`src/rtl/axi_req_arbiter.sv`:
```
// rtl/axi_req_arbiter.sv - merges AXI write/read address requests into one registered command slot
// Direction arbitration is sticky for up to RUN_MAX grants while the other side waits.

module axi_req_arbiter #(
  parameter int ADDRS   = 32,
  parameter int REQID   = 4,
  parameter int RUN_MAX = 4
) (
  input  logic             clock,
  input  logic             reset,

  input  logic             aw_valid_i,
  output logic             aw_ready_o,
  input  logic [7:0]       aw_len_i,
  input  logic [1:0]       aw_burst_i,
  input  logic [REQID-1:0] aw_id_i,
  input  logic [ADDRS-1:0] aw_addr_i,

  input  logic             ar_valid_i,
  output logic             ar_ready_o,
  input  logic [7:0]       ar_len_i,
  input  logic [1:0]       ar_burst_i,
  input  logic [REQID-1:0] ar_id_i,
  input  logic [ADDRS-1:0] ar_addr_i,

  output logic             avalid_o,
  input  logic             aready_i,
  output logic             awrite_o,
  output logic [7:0]       alen_o,
  output logic [1:0]       aburst_o,
  output logic [REQID-1:0] aid_o,
  output logic [ADDRS-1:0] aaddr_o
);

  localparam logic       DIR_READ  = 1'b0;
  localparam logic [7:0] RUN_LIMIT = 8'(RUN_MAX);
  localparam logic [7:0] RUN_SAT   = 8'hFF;

  logic       last_q;
  logic [7:0] run_q;
  logic       slot_open;
  logic       sel_write;
  logic       accept;

  // Only valids steer selection; a lone requester always wins regardless of run_q.
  always_comb begin
    slot_open = !avalid_o || aready_i;
    sel_write = aw_valid_i;
    if (aw_valid_i && ar_valid_i) begin
      sel_write = (run_q < RUN_LIMIT) ? last_q : !last_q;
    end
  end

  assign aw_ready_o = !reset && slot_open && aw_valid_i && sel_write;
  assign ar_ready_o = !reset && slot_open && ar_valid_i && !sel_write;
  assign accept     = aw_ready_o || ar_ready_o;

  always_ff @(posedge clock) begin
    if (reset) begin
      avalid_o <= 1'b0;
      last_q   <= DIR_READ;
      run_q    <= 8'd0;
    end else if (accept) begin
      avalid_o <= 1'b1;
      if (sel_write == last_q) begin
        run_q <= (run_q == RUN_SAT) ? run_q : run_q + 8'd1;
      end else begin
        last_q <= sel_write;
        run_q  <= 8'd1;
      end
    end else if (aready_i) begin
      avalid_o <= 1'b0;
    end
  end

  // Payload needs no reset: it is only meaningful while avalid_o is high.
  always_ff @(posedge clock) begin
    if (accept) begin
      awrite_o <= sel_write;
      alen_o   <= sel_write ? aw_len_i   : ar_len_i;
      aburst_o <= sel_write ? aw_burst_i : ar_burst_i;
      aid_o    <= sel_write ? aw_id_i    : ar_id_i;
      aaddr_o  <= sel_write ? aw_addr_i  : ar_addr_i;
    end
  end

endmodule

```
`config.mk`:
```
export PLATFORM = ihp-sg13g2
export DESIGN_NAME = axi_req_arbiter
export DESIGN_NICKNAME = d
export VERILOG_FILES = /design/src/rtl/axi_req_arbiter.sv
export SDC_FILE = /design/constraint.sdc
export NUM_CORES = 1
export LEC_CHECK = 0
export BUFFER_PORTS_ARGS = -buffer_cell sg13g2_buf_4
export CORE_ASPECT_RATIO = 0.5
export CORE_MARGIN = 20
export CORE_UTILIZATION = 44
export DETAILED_ROUTE_END_ITERATION = 10
export PLACE_DENSITY = 0.78
export SLEW_MARGIN = 10
export SYNTH_ARGS = -nofsm -noshare
export SYNTH_HDL_FRONTEND = slang
export SYNTH_SLANG_ARGS = --single-unit
```
`constraint.sdc`:
```
create_clock -name clock -period 1.15 [get_ports clock]
set_clock_uncertainty 0.05 [all_clocks]
set_input_delay 0.0575 -clock clock [delete_from_list [all_inputs] [get_ports clock]]
set_output_delay 0.0575 -clock clock [all_outputs]
set_load 0.02 [all_outputs]
```
==> flow_metrics.py, run 1 <==
metrics = {
    "run_status": {
        "status": "stopped before the end",
        "stop_stage": "global routing",
        "firstError": "[ERROR DPL-0038] Utilization greater than 100%, impossible to legalize",
    },
    "synth": {
        "ys_ff_latch": 57,
        "synth_cell_types": 25,
        "yosysMostFrequentCell": "dfrbpq_1",
        "muxShareOfSynthArea_pct": 0.339,
        "yosys_warnings": 1,
        "mappedNetlistArea_mm2": 0.00535,
        "yosysTopAreaCell": "dfrbpq_1",
        "synth_common_cells": "dfrbpq_1 (57), a21oi_1 (53), inv_1 (49)",
        "yosys-top-cells-area": "dfrbpq_1 (52%), a22oi_1 (9.5%), a21oi_1 (9.0%)",
        "synthFlopType": "dfrbpq_1",
        "synth-simple-area-share_pct": 15.9,
        "synth_cells": 326,
        "synth_comb_area_leader": "compound AO/OA/AOI/OAI gates",
        "synth-compound-area-share_pct": 19.8,
        "syn_area_per_cell_um2": 16.4,
        "synth-xor-area-share_pct": 0,
        "ys_seq_area_share_pct": 52.2,
        "synth_top_area_share_pct": 52.2,
    },
    "place": {
        "hpwl_mm": 11.2,
        "dpl.cell_count": 562,
        "gp_congestion": 0.559,
        "io_buffers": 146,
    },
    "grt": {
        "grt_max_degree": 17,
    },
    "sta": {
        "crit_endpoint": "aid_o[2]$_DFFE_PP_/D",
        "worstEndpointType": "register data pin",
    },
    "clock_tree": {
        "cts.sinks": 57,
        "clockRootBuffer": "buf_8",
        "cts_buffers": 17,
        "cts.htree.levels": 4,
        "clockBufferDepth": 2,
    },
    "die": {
        "rows": 19,
        "start_util_pct": 47.9,
        "ios": 147,
        "die_h_um": 118,
        "die_x_um": 196,
    },
}
## timing repair
action                                  4_1_cts
gates resized for setup                      22
gates cloned                                  0
setup buffers                                 5
hold buffers                                 95
endpoints found under the setup margin       55
pin swaps                                    16
hold endpoints to repair                     49
## logic make-up after synthesis
group                  Yosys count
AOI/OAI and AO/OA              107
buffers and inverters           71
DFF                             57
muxes                            1
other                            1
and+or+nand+nor                 89
## stage by stage
| stage | setup TNS [ps] | worst slack [ps] | area [um2] | utilization, % | hold WS (ps) |
|---|---|---|---|---|---|
| after floorplan | 0 | 20.6 | 5760 | - | 111 |
| after detailed placement | -3820 | -120 | 8160 | 73.1 | 157 |
| after global placement | -739 | -39.5 | 8160 | 73.1 | 152 |
| after CTS | -8950 | -264 | 10700 | 95.7 | 70.1 |
==> inputs of run 2 (changes only) <==
Settings changed: CORE_ASPECT_RATIO 0.5 to not set, CORE_UTILIZATION 44 to 40, PLACE_DENSITY 0.78 to not set, PLACE_DENSITY_LB_ADDON set to 0.15.
Clock period 1.15 ns to 1.49 ns, I/O delays scaled along.
==> run 2 against run 1 <==
  * The flow now finishes, with violations (max-fanout violations)
  * Area after synthesis is the same
  * Synthesized cell count unchanged
==> flow_metrics.py, run 2 <==
metrics = {
    "synth": {
        "yosysMostFrequentCell": "dfrbpq_1",
        "ys_seq_area_share_pct": 52.2,
        "ys_ff_latch": 57,
        "mappedNetlistArea_mm2": 0.00535,
        "yosysTopAreaCell": "dfrbpq_1",
        "synth_cells": 326,
        "synth_common_cells": "dfrbpq_1 (57), a21oi_1 (53), inv_1 (49)",
        "synth_top_area_share_pct": 52.2,
        "syn_area_per_cell_um2": 16.4,
        "synth_cell_types": 25,
        "yosys-top-cells-area": "dfrbpq_1 (52%), a22oi_1 (9.5%), a21oi_1 (9.0%)",
        "synthFlopType": "dfrbpq_1",
        "yosys_warnings": 1,
    },
    "clock_tree": {
        "clk_pin_slew_ps": 30,
        "cts.htree.levels": 4,
        "clockRootBuffer": "buf_4",
        "clk-insertion-delay-late_ps": 330,
        "cts_tree": "done",
        "cts.sinks": 57,
        "clockBufferDepth": 2,
        "cts_buffers": 17,
    },
    "place": {
        "hpwl_mm": 11.4,
        "gp_congestion": 0.549,
        "io_buffers": 146,
    },
    "pwr": {
        "p_switching_uw": 1010,
        "p_seq_share_pct": 50.4,
        "internal_power_uw": 3720,
        "power_density_mw_per_mm2": 475,
        "p_clk_share_pct": 27.3,
        "p_sw_share_pct": 21.4,
        "ir_worst_vdd_mv": 8.09,
        "p_comb_share_pct": 22.3,
        "total_power_uw": 4720,
        "p_leak_uw": 0.284,
    },
    "final_layout": {
        "postLayoutCoreUtil_pct": 78.7,
        "antennaDiodeCount": 0,
        "reg.largest.list": "aaddr_o (32), alen_o (8), run_q (8)",
        "layout.nets": 767,
        "largest_register": "aaddr_o",
        "drive_gt1_share_pct": 26.7,
        "area_growth_pct": 85.7,
        "largest_register_ffs": 32,
        "layout_commonest_cell": "buf_4",
        "most-common-layout-cells": "buf_4 (147), dlygate4sd3_1 (95), tiehi (57), inv_1 (56)",
    },
    "worst_setup_path": {
        "crit_chain": "nor4_2 > nor2_1 > nor3_2 > buf_8 > buf_4 > and2_1 > buf_8",
        "crit_top_cell": "buf_8",
        "setup.worst_path.end_class": "primary output",
        "cp_top_family": "simple AND/OR/NAND/NOR gates",
        "required_ps": 1370,
        "max_stage_delay_ps": 190,
        "worstSetupStartpointType": "flip-flop",
        "worstPathArrival_ps": 1330,
        "path_max_fanout": 5,
        "path_class": "reg2out",
        "crit_buf_inv": 3,
        "crit_slowest_cell": "dfrbpq_2",
    },
    "routing": {
        "first_pass_iters": 4,
        "num_vias": 3453,
        "routedWlPerCell_um": 25.1,
        "drt_iter0_markers": 210,
        "drt_wl_total_mm": 16.9,
        "drtAntennaViolNets": 0,
        "drcViolationCount": 0,
        "viasPerCell": 5.12,
    },
    "sta": {
        "hold_violations": 0,
        "setup_tns_ps": 0,
        "post-route-period-util_pct": 97.8,
        "drv_fanout": 1,
        "max-slew-margin-rel_pct": 86.5,
        "drv_slew": 0,
        "fin_hold_ws_ps": 50.5,
        "setup_viol": 0,
        "worstMarginPinSlew_ps": 339,
        "layout_min_cycle_time_ps": 1460,
        "max_freq_mhz": 686,
        "grt_setup_unrepaired": "yes",
    },
    "hold_path": {
        "hold_class": "in2reg",
    },
    "grt": {
        "grt_use_total_pct": 9.42,
        "antenna_found_initial": 0,
        "grt-ovfl-total": 0,
        "grt_pass1_wl_mm": 24.9,
        "grt_pass1_vias": 3556,
        "grt_max_degree": 17,
    },
    "die": {
        "start_util_pct": 42.4,
        "die_x_um": 156,
        "die-area_mm2": 0.0242,
        "tapCellCount": 0,
        "rows": 29,
        "die_h_um": 156,
        "core_area_mm2": 0.0126,
        "ios": 147,
    },
    "run_status": {
        "violations": "max-fanout violations",
        "status": "finished, violations left",
    },
    "job": {
        "maxCapViolations": 0,
    },
}
==> run 2: power groups by stage <==
| stage | Combinational [uW] | Clock (uW) | Sequential (uW) |
|---|---|---|---|
| after floorplan | 287 | 0 | 2490 |
| final | 1050 | 1290 | 2380 |
| after CTS | 1030 | 1310 | 2380 |
| after global placement | 851 | 0 | 2380 |
| after global routing | 1130 | 1380 | 2400 |
| after detailed placement | 866 | 0 | 2390 |
==> run 2: worst paths after layout <==
path	slack (ps)	start	cells after the start	endpoint
hold / removal	50	aready_i	4	last_q
setup / recovery	30	run_q[2]	7	aw_ready_o
setup reg to reg	80	run_q[2]	9	aaddr_o[22]
hold reg to reg	250	alen_o[5]	2	alen_o[5]
==> run 2: logic make-up after synthesis <==
group,Yosys count,share of synthesized area [%]
buf+inv,71,11.6
mux,1,0.339
compound gates,107,19.8
other cells,1,0.136
simple gates,89,15.9
flops,57,52.2
==> run 2: cell type report <==
cell class                 instances  area (um2)
sequential                        57        2800
timing repair buffer             291        4090
clock buffer                      17         392
inverter                          49         267
multi-input combinational        197        1940
tie                               57         414
clock inverter                     7        38.1
fill                             471        2690
==> run 2: layer usage <==
layer   wire length (um)  GRT usage [%]  up-vias  share of wire, %
Metal5                 0              0        -                 0
Metal4               621          0.534        0               3.7
Metal3              6270           12.2       75                37
Metal2             10000           26.8     1586                59
Metal1                 -              -     1792                 -
==> run 2: metrics by stage <==
stage / instance area [um2] / setup WS (ps) / instances
after floorplan: 5760 / 361 / 382
after CTS: 9840 / 9.00 / 666
after global routing: 9940 / -54.0 / 675
after detailed placement: 7840 / 105 / 546
after global placement: 7830 / 224 / 544
final: 9940 / 33.1 / 675
==> run 2: what timing repair did <==
item	CTS	global route
pin swaps	4	5
resized for setup	3	10
endpoints found under the hold margin	49	0
hold buffers	95	0
setup buffers	1	9
endpoints found under the setup margin	2	11
==> run 2: worst reg2reg max path: stages, from the launching register on <==
cell and delay (ps):
dfrbpq_2 190, nor4_2 180, and4_1 210, nor3_2 60, buf_1 70, buf_4 90, buf_1 90, buf_2 110
nand2b_1 110, a22oi_1 100
Power figures use the tool's default switching activity.
==> inputs of run 3 (changes only) <==
Settings changed: REMOVE_ABC_BUFFERS set to 1.
==> run 3 against run 2 <==
  * The flow still finishes with violations (max-fanout violations)
  * Setup slack lost 14 ps
  * Global-route usage grew 0.079 points
  * Clock-buffer cell count is the same
  * Critical path type unchanged
  * Power rose by 0.27%
  * Highest routed layer unchanged
==> flow_metrics.py, run 3 (synthesized netlist as in run 2, its figures left out) <==
metrics = {
    "hold_path": {
        "hold_path_depth": 4,
        "hold_start": "aready_i",
        "hold_class": "in2reg",
    },
    "sta": {
        "layout_min_cycle_time_ps": 1470,
        "post-route-period-util_pct": 98.7,
        "setup_viol": 0,
        "drv_slew": 0,
        "worstMarginPinSlew_ps": 316,
        "max-slew-margin-rel_pct": 87.4,
        "grt_setup_unrepaired": "yes",
        "drv_fanout": 1,
        "hold_violations": 0,
        "max_freq_mhz": 680,
    },
    "clock_tree": {
        "cts.htree.levels": 4,
        "cts_tree": "done",
        "cts.sinks": 57,
        "clockRootBuffer": "buf_4",
        "cts_buffers": 17,
        "clk_pin_slew_ps": 30,
        "clk-insertion-delay-late_ps": 320,
        "clockBufferDepth": 2,
    },
    "routing": {
        "viasPerCell": 5.23,
        "drtAntennaViolNets": 0,
        "first_pass_iters": 4,
        "drt_iter0_markers": 176,
        "drcViolationCount": 0,
        "routedWlPerCell_um": 25.7,
        "num_vias": 3509,
        "drt_wl_total_mm": 17.3,
    },
    "die": {
        "start_util_pct": 42.4,
        "ios": 147,
        "core_area_mm2": 0.0126,
        "rows": 29,
        "die-area_mm2": 0.0242,
        "die_x_um": 156,
        "die_h_um": 156,
        "tapCellCount": 0,
    },
    "final_layout": {
        "area_growth_pct": 86.2,
        "drive_gt1_share_pct": 27.4,
        "layout_commonest_cell": "buf_4",
        "final_cells": 671,
        "most-common-layout-cells": "buf_4 (149), dlygate4sd3_1 (95), tiehi (57), inv_1 (56), dfrbpq_1 (54)",
        "layout.nets": 763,
        "fillCellCount": 480,
        "postLayoutCoreUtil_pct": 78.9,
        "reg.largest.list": "aaddr_o (32), alen_o (8), run_q (8)",
        "largest_register_ffs": 32,
        "largest_register": "aaddr_o",
        "antennaDiodeCount": 0,
    },
    "worst_setup_path": {
        "required_ps": 1370,
        "path_max_fanout": 5,
        "path_class": "reg2out",
        "r2r-start": "run_q[6]",
        "startpoint": "run_q[6]",
        "setup.worst_path.end_class": "primary output",
        "worstPathArrival_ps": 1350,
        "worstSetupStartpointType": "flip-flop",
        "r2r_cells": 9,
    },
    "grt": {
        "grt-ovfl-total": 0,
        "grt_pass1_vias": 3521,
        "grt_max_degree": 17,
        "grt_pass1_wl_mm": 25.2,
        "grt_use_total_pct": 9.50,
        "antenna_found_initial": 0,
    },
    "run_status": {
        "status": "finished, violations left",
        "violations": "max-fanout violations",
    },
    "job": {
        "maxCapViolations": 0,
    },
    "pwr": {
        "power_density_mw_per_mm2": 475,
        "ir_worst_vdd_mv": 10.9,
        "p_leak_uw": 0.280,
    },
    "place": {
        "gp_congestion": 0.575,
        "dpl.cell_count": 545,
        "io_buffers": 146,
        "hpwl_mm": 11.2,
    },
}
run 3: cell count changes in the layout (fill, tap and decap cells not counted), sizes merged:
cell | previous run | this run
buf | 213 | 209
run 3: stage by stage:
stage	setup slack (ps)	hold slack, ps	setup TNS, ps	instance area, um2	total power, uW
CTS	3.53	35.3	0	9830	4710
finish	19.1	90.9	0	9970	4740
global placement	173	172	0	7810	3230
global route	-61.3	88.0	-288	9970	4900
floorplan	-753	77.2	-35030	5410	2750
detailed placement	105	173	0	7810	3250
run 3: repair_timing:
action / 4_1_cts / 5_1_grt
setup buffers: 2 / 5
pin swaps: 4 / 5
gates resized for setup: 7 / 19
setup endpoints to repair: 2 / 23
hold buffers: 95 / 0
hold endpoints to repair: 49 / 0
run 3: worst paths after layout:
path	to	slack, ps
max reg2reg	aaddr_o[1]	50
max	aw_ready_o	20
min	last_q	90
min reg2reg	aaddr_o[31]	250
run 3: worst max-delay path: stages, from the launching register on:
cell      delay (ps)
dfrbpq_2         200
nor4_2           220
and4_1           220
nor3_2            50
buf_8             90
buf_16            70
and2_1            90
buf_8             90
run 3: where the power goes:
part           internal [uW]  switching [uW]
Combinational            608             463
Sequential              2290            89.3
Clock                    820             461
run 3: layout make-up:
type | count | area (um2) | area share, %
Inverter | 49 | 267 | 2.68
Tie cell | 57 | 414 | 4.15
Clock buffer | 17 | 392 | 3.93
Timing Repair Buffer | 287 | 4120 | 41.3
Multi-Input combinational cell | 197 | 1940 | 19.5
Clock inverter | 7 | 38.1 | 0.382
Sequential cell | 57 | 2800 | 28.1
run 3: per-layer routing:
metal	part of all wire (%)	wire [um]	GRT usage, %	up-vias
Metal5	0	0	0	-
Metal4	5.1	886	0.381	0
Metal3	38	6530	12.8	136
Metal2	57	9840	26.7	1592
Metal1	-	-	-	1781
==> inputs of run 4 (changes only) <==
Settings changed: CORE_MARGIN 20 to not set.
==> run 4 against run 3 <==
  * Core utilization fell by 2.8 points
  * Sequential power about the same
  * Largest cell class unchanged
  * Register-to-register slack better by 30 ps
  * Combinational power is essentially flat
  * Worst hold slack better by 68 ps
  * Highest routed layer is now Metal5
  * Setup slack improved by 28 ps
  * The run still ends with max-fanout violations unresolved
  * Sequential share of layout area rose by 0.067 points
  * Fmax increased by 1.9%
==> flow_metrics.py, run 4 (synthesized netlist as in run 2, its figures left out) <==
metrics = {
    "sta": {
        "setup_tns_ps": 0,
        "drv_slew": 0,
        "drv_fanout": 1,
        "grt_setup_unrepaired": "yes",
        "setup_viol": 0,
        "hold_violations": 0,
        "max_freq_mhz": 693,
        "fin_hold_ws_ps": 159,
        "worstMarginPinSlew_ps": 349,
        "post-route-period-util_pct": 96.8,
        "layout_min_cycle_time_ps": 1440,
        "max-slew-margin-rel_pct": 86.1,
    },
    "final_layout": {
        "postLayoutCoreUtil_pct": 76.1,
        "area_growth_pct": 85.7,
        "fillCellCount": 520,
        "regArea_mm2": 0.00280,
        "layout.nets": 765,
        "largest_register": "aaddr_o",
        "most-common-layout-cells": "buf_4 (148), dlygate4sd3_1 (96), tiehi (57), inv_1 (56), dfrbpq_1 (54)",
        "largest_register_ffs": 32,
        "final_cells": 673,
        "antennaDiodeCount": 0,
        "layout_commonest_cell": "buf_4",
        "reg.largest.list": "aaddr_o (32), alen_o (8), run_q (8)",
        "multi_input_area_mm2": 0.00194,
        "drive_gt1_share_pct": 27.0,
    },
    "grt": {
        "grt_pass1_vias": 3585,
        "grt_pass1_wl_mm": 24.0,
        "grt-ovfl-total": 0,
        "grt_max_degree": 17,
        "grt_use_total_pct": 9.60,
        "antenna_found_initial": 0,
    },
    "worst_setup_path": {
        "path_max_fanout": 4,
        "path_class": "reg2out",
        "crit_buf_inv": 3,
        "setup.worst_path.end_class": "primary output",
        "r2r_cells": 9,
        "crit_chain": "nor4_2 > and4_1 > nor3_2 > buf_2 > buf_8 > and2_1 > buf_4",
        "worstSetupStartpointType": "flip-flop",
        "crit_slowest_cell": "and4_1",
        "cp_top_family": "simple AND/OR/NAND/NOR gates",
        "r2r_end": "aaddr_o[26]",
        "max_stage_delay_ps": 220,
        "worstPathArrival_ps": 1320,
        "r2r-start": "run_q[7]",
        "required_ps": 1370,
        "rrSetupSlack_ps": 80,
    },
    "routing": {
        "drt_iter0_markers": 169,
        "drtAntennaViolNets": 0,
        "wl_metal2_mm": 9.46,
        "drcViolationCount": 0,
        "viasPerCell": 5.14,
        "num_vias": 3460,
        "route.metal4.wl_um": 599,
        "drt_wl_total_mm": 15.9,
        "routedWlPerCell_um": 23.7,
        "first_pass_iters": 4,
        "dr_wl_metal3_mm": 5.86,
        "top_layer": "Metal5",
    },
    "die": {
        "tapCellCount": 0,
        "die_x_um": 151,
        "die-area_mm2": 0.0227,
        "die_h_um": 151,
        "ios": 147,
        "rows": 30,
        "core_area_mm2": 0.0131,
        "start_util_pct": 41.0,
    },
    "clock_tree": {
        "cts_tree": "done",
        "clk-insertion-delay-late_ps": 320,
        "cts.sinks": 57,
        "clockRootBuffer": "buf_4",
        "cts_buffers": 17,
        "cts.htree.levels": 4,
        "clockBufferDepth": 2,
        "clk_pin_slew_ps": 30,
    },
    "pwr": {
        "power_density_mw_per_mm2": 474,
        "p_leak_uw": 0.306,
        "total_power_uw": 4720,
        "ir_worst_vdd_mv": 5.64,
    },
    "place": {
        "io_buffers": 146,
        "gp_congestion": 0.601,
        "hpwl_mm": 10.9,
        "dpl.cell_count": 545,
    },
    "hold_path": {
        "hold_path_depth": 5,
        "hold_start": "aw_valid_i",
        "hold_class": "in2reg",
        "whs_endpoint": "run_q[0]",
    },
    "job": {
        "maxCapViolations": 0,
    },
    "run_status": {
        "violations": "max-fanout violations",
        "status": "finished, violations left",
    },
}
==> run 4: cell count changes in the layout (fill, tap and decap cells not counted) <==
cell,previous run,this run
buf_1,33,35
buf_16,1,0
buf_2,7,8
buf_4,149,148
dlygate4sd3_1,95,96
nor2_1,8,9
nor2_2,2,1
==> run 4: area by class of cell <==
type	instances	share of cell area [%]
timing repair buffer	289	41.2
sequential	57	28.1
multi-input combinational	197	19.5
tie	57	4.16
clock buffer	17	3.94
inverter	49	2.68
clock inverter	7	0.383
==> run 4: report_power, final <==
group | total (uW) | internal, uW | switching [uW]
sequential | 2380 | 2290 | 84.9
clock | 1290 | 820 | 465
combinational | 1050 | 603 | 449
==> run 4: worst max-delay path by stage <==
stage	start	end	cells past startpoint
CTS	run_q[6]	ar_ready_o	7
floorplan	run_q[7]	awrite_o	5
global route	run_q[7]	aw_ready_o	7
finish	run_q[7]	aw_ready_o	7
detailed placement	run_q[6]	aaddr_o[4]	8
global placement	run_q[6]	aaddr_o[15]	8
==> run 4: worst min-delay path: stages <==
cell and delay [ps]:
buf_4 70, o21ai_1 100, nor3_1 60, nor3_1 120, a21oi_1 80
==> run 4: what timing repair did <==
| action | in CTS | in global routing |
|---|---|---|
| setup buffers | 4 | 4 |
| setup endpoints to repair | 2 | 11 |
| gates resized for setup | 3 | 10 |
| pin swaps | 3 | 5 |
| hold buffers | 96 | 0 |
| hold endpoints to repair | 49 | 0 |
==> run 4: routing by layer <==
metal,vias to the layer above,GRT usage [%]
Metal5,-,0
Metal4,4,0.693
Metal3,112,12.9
Metal2,1558,26.5
Metal1,1786,-
==> run 4: through the flow <==
step	setup WS, ps	instance area, um2
floorplan	-753	5410
global placement	169	7840
detailed placement	58.4	7840
CTS	39.8	9870
global route	-36.3	9940
finish	47.2	9940
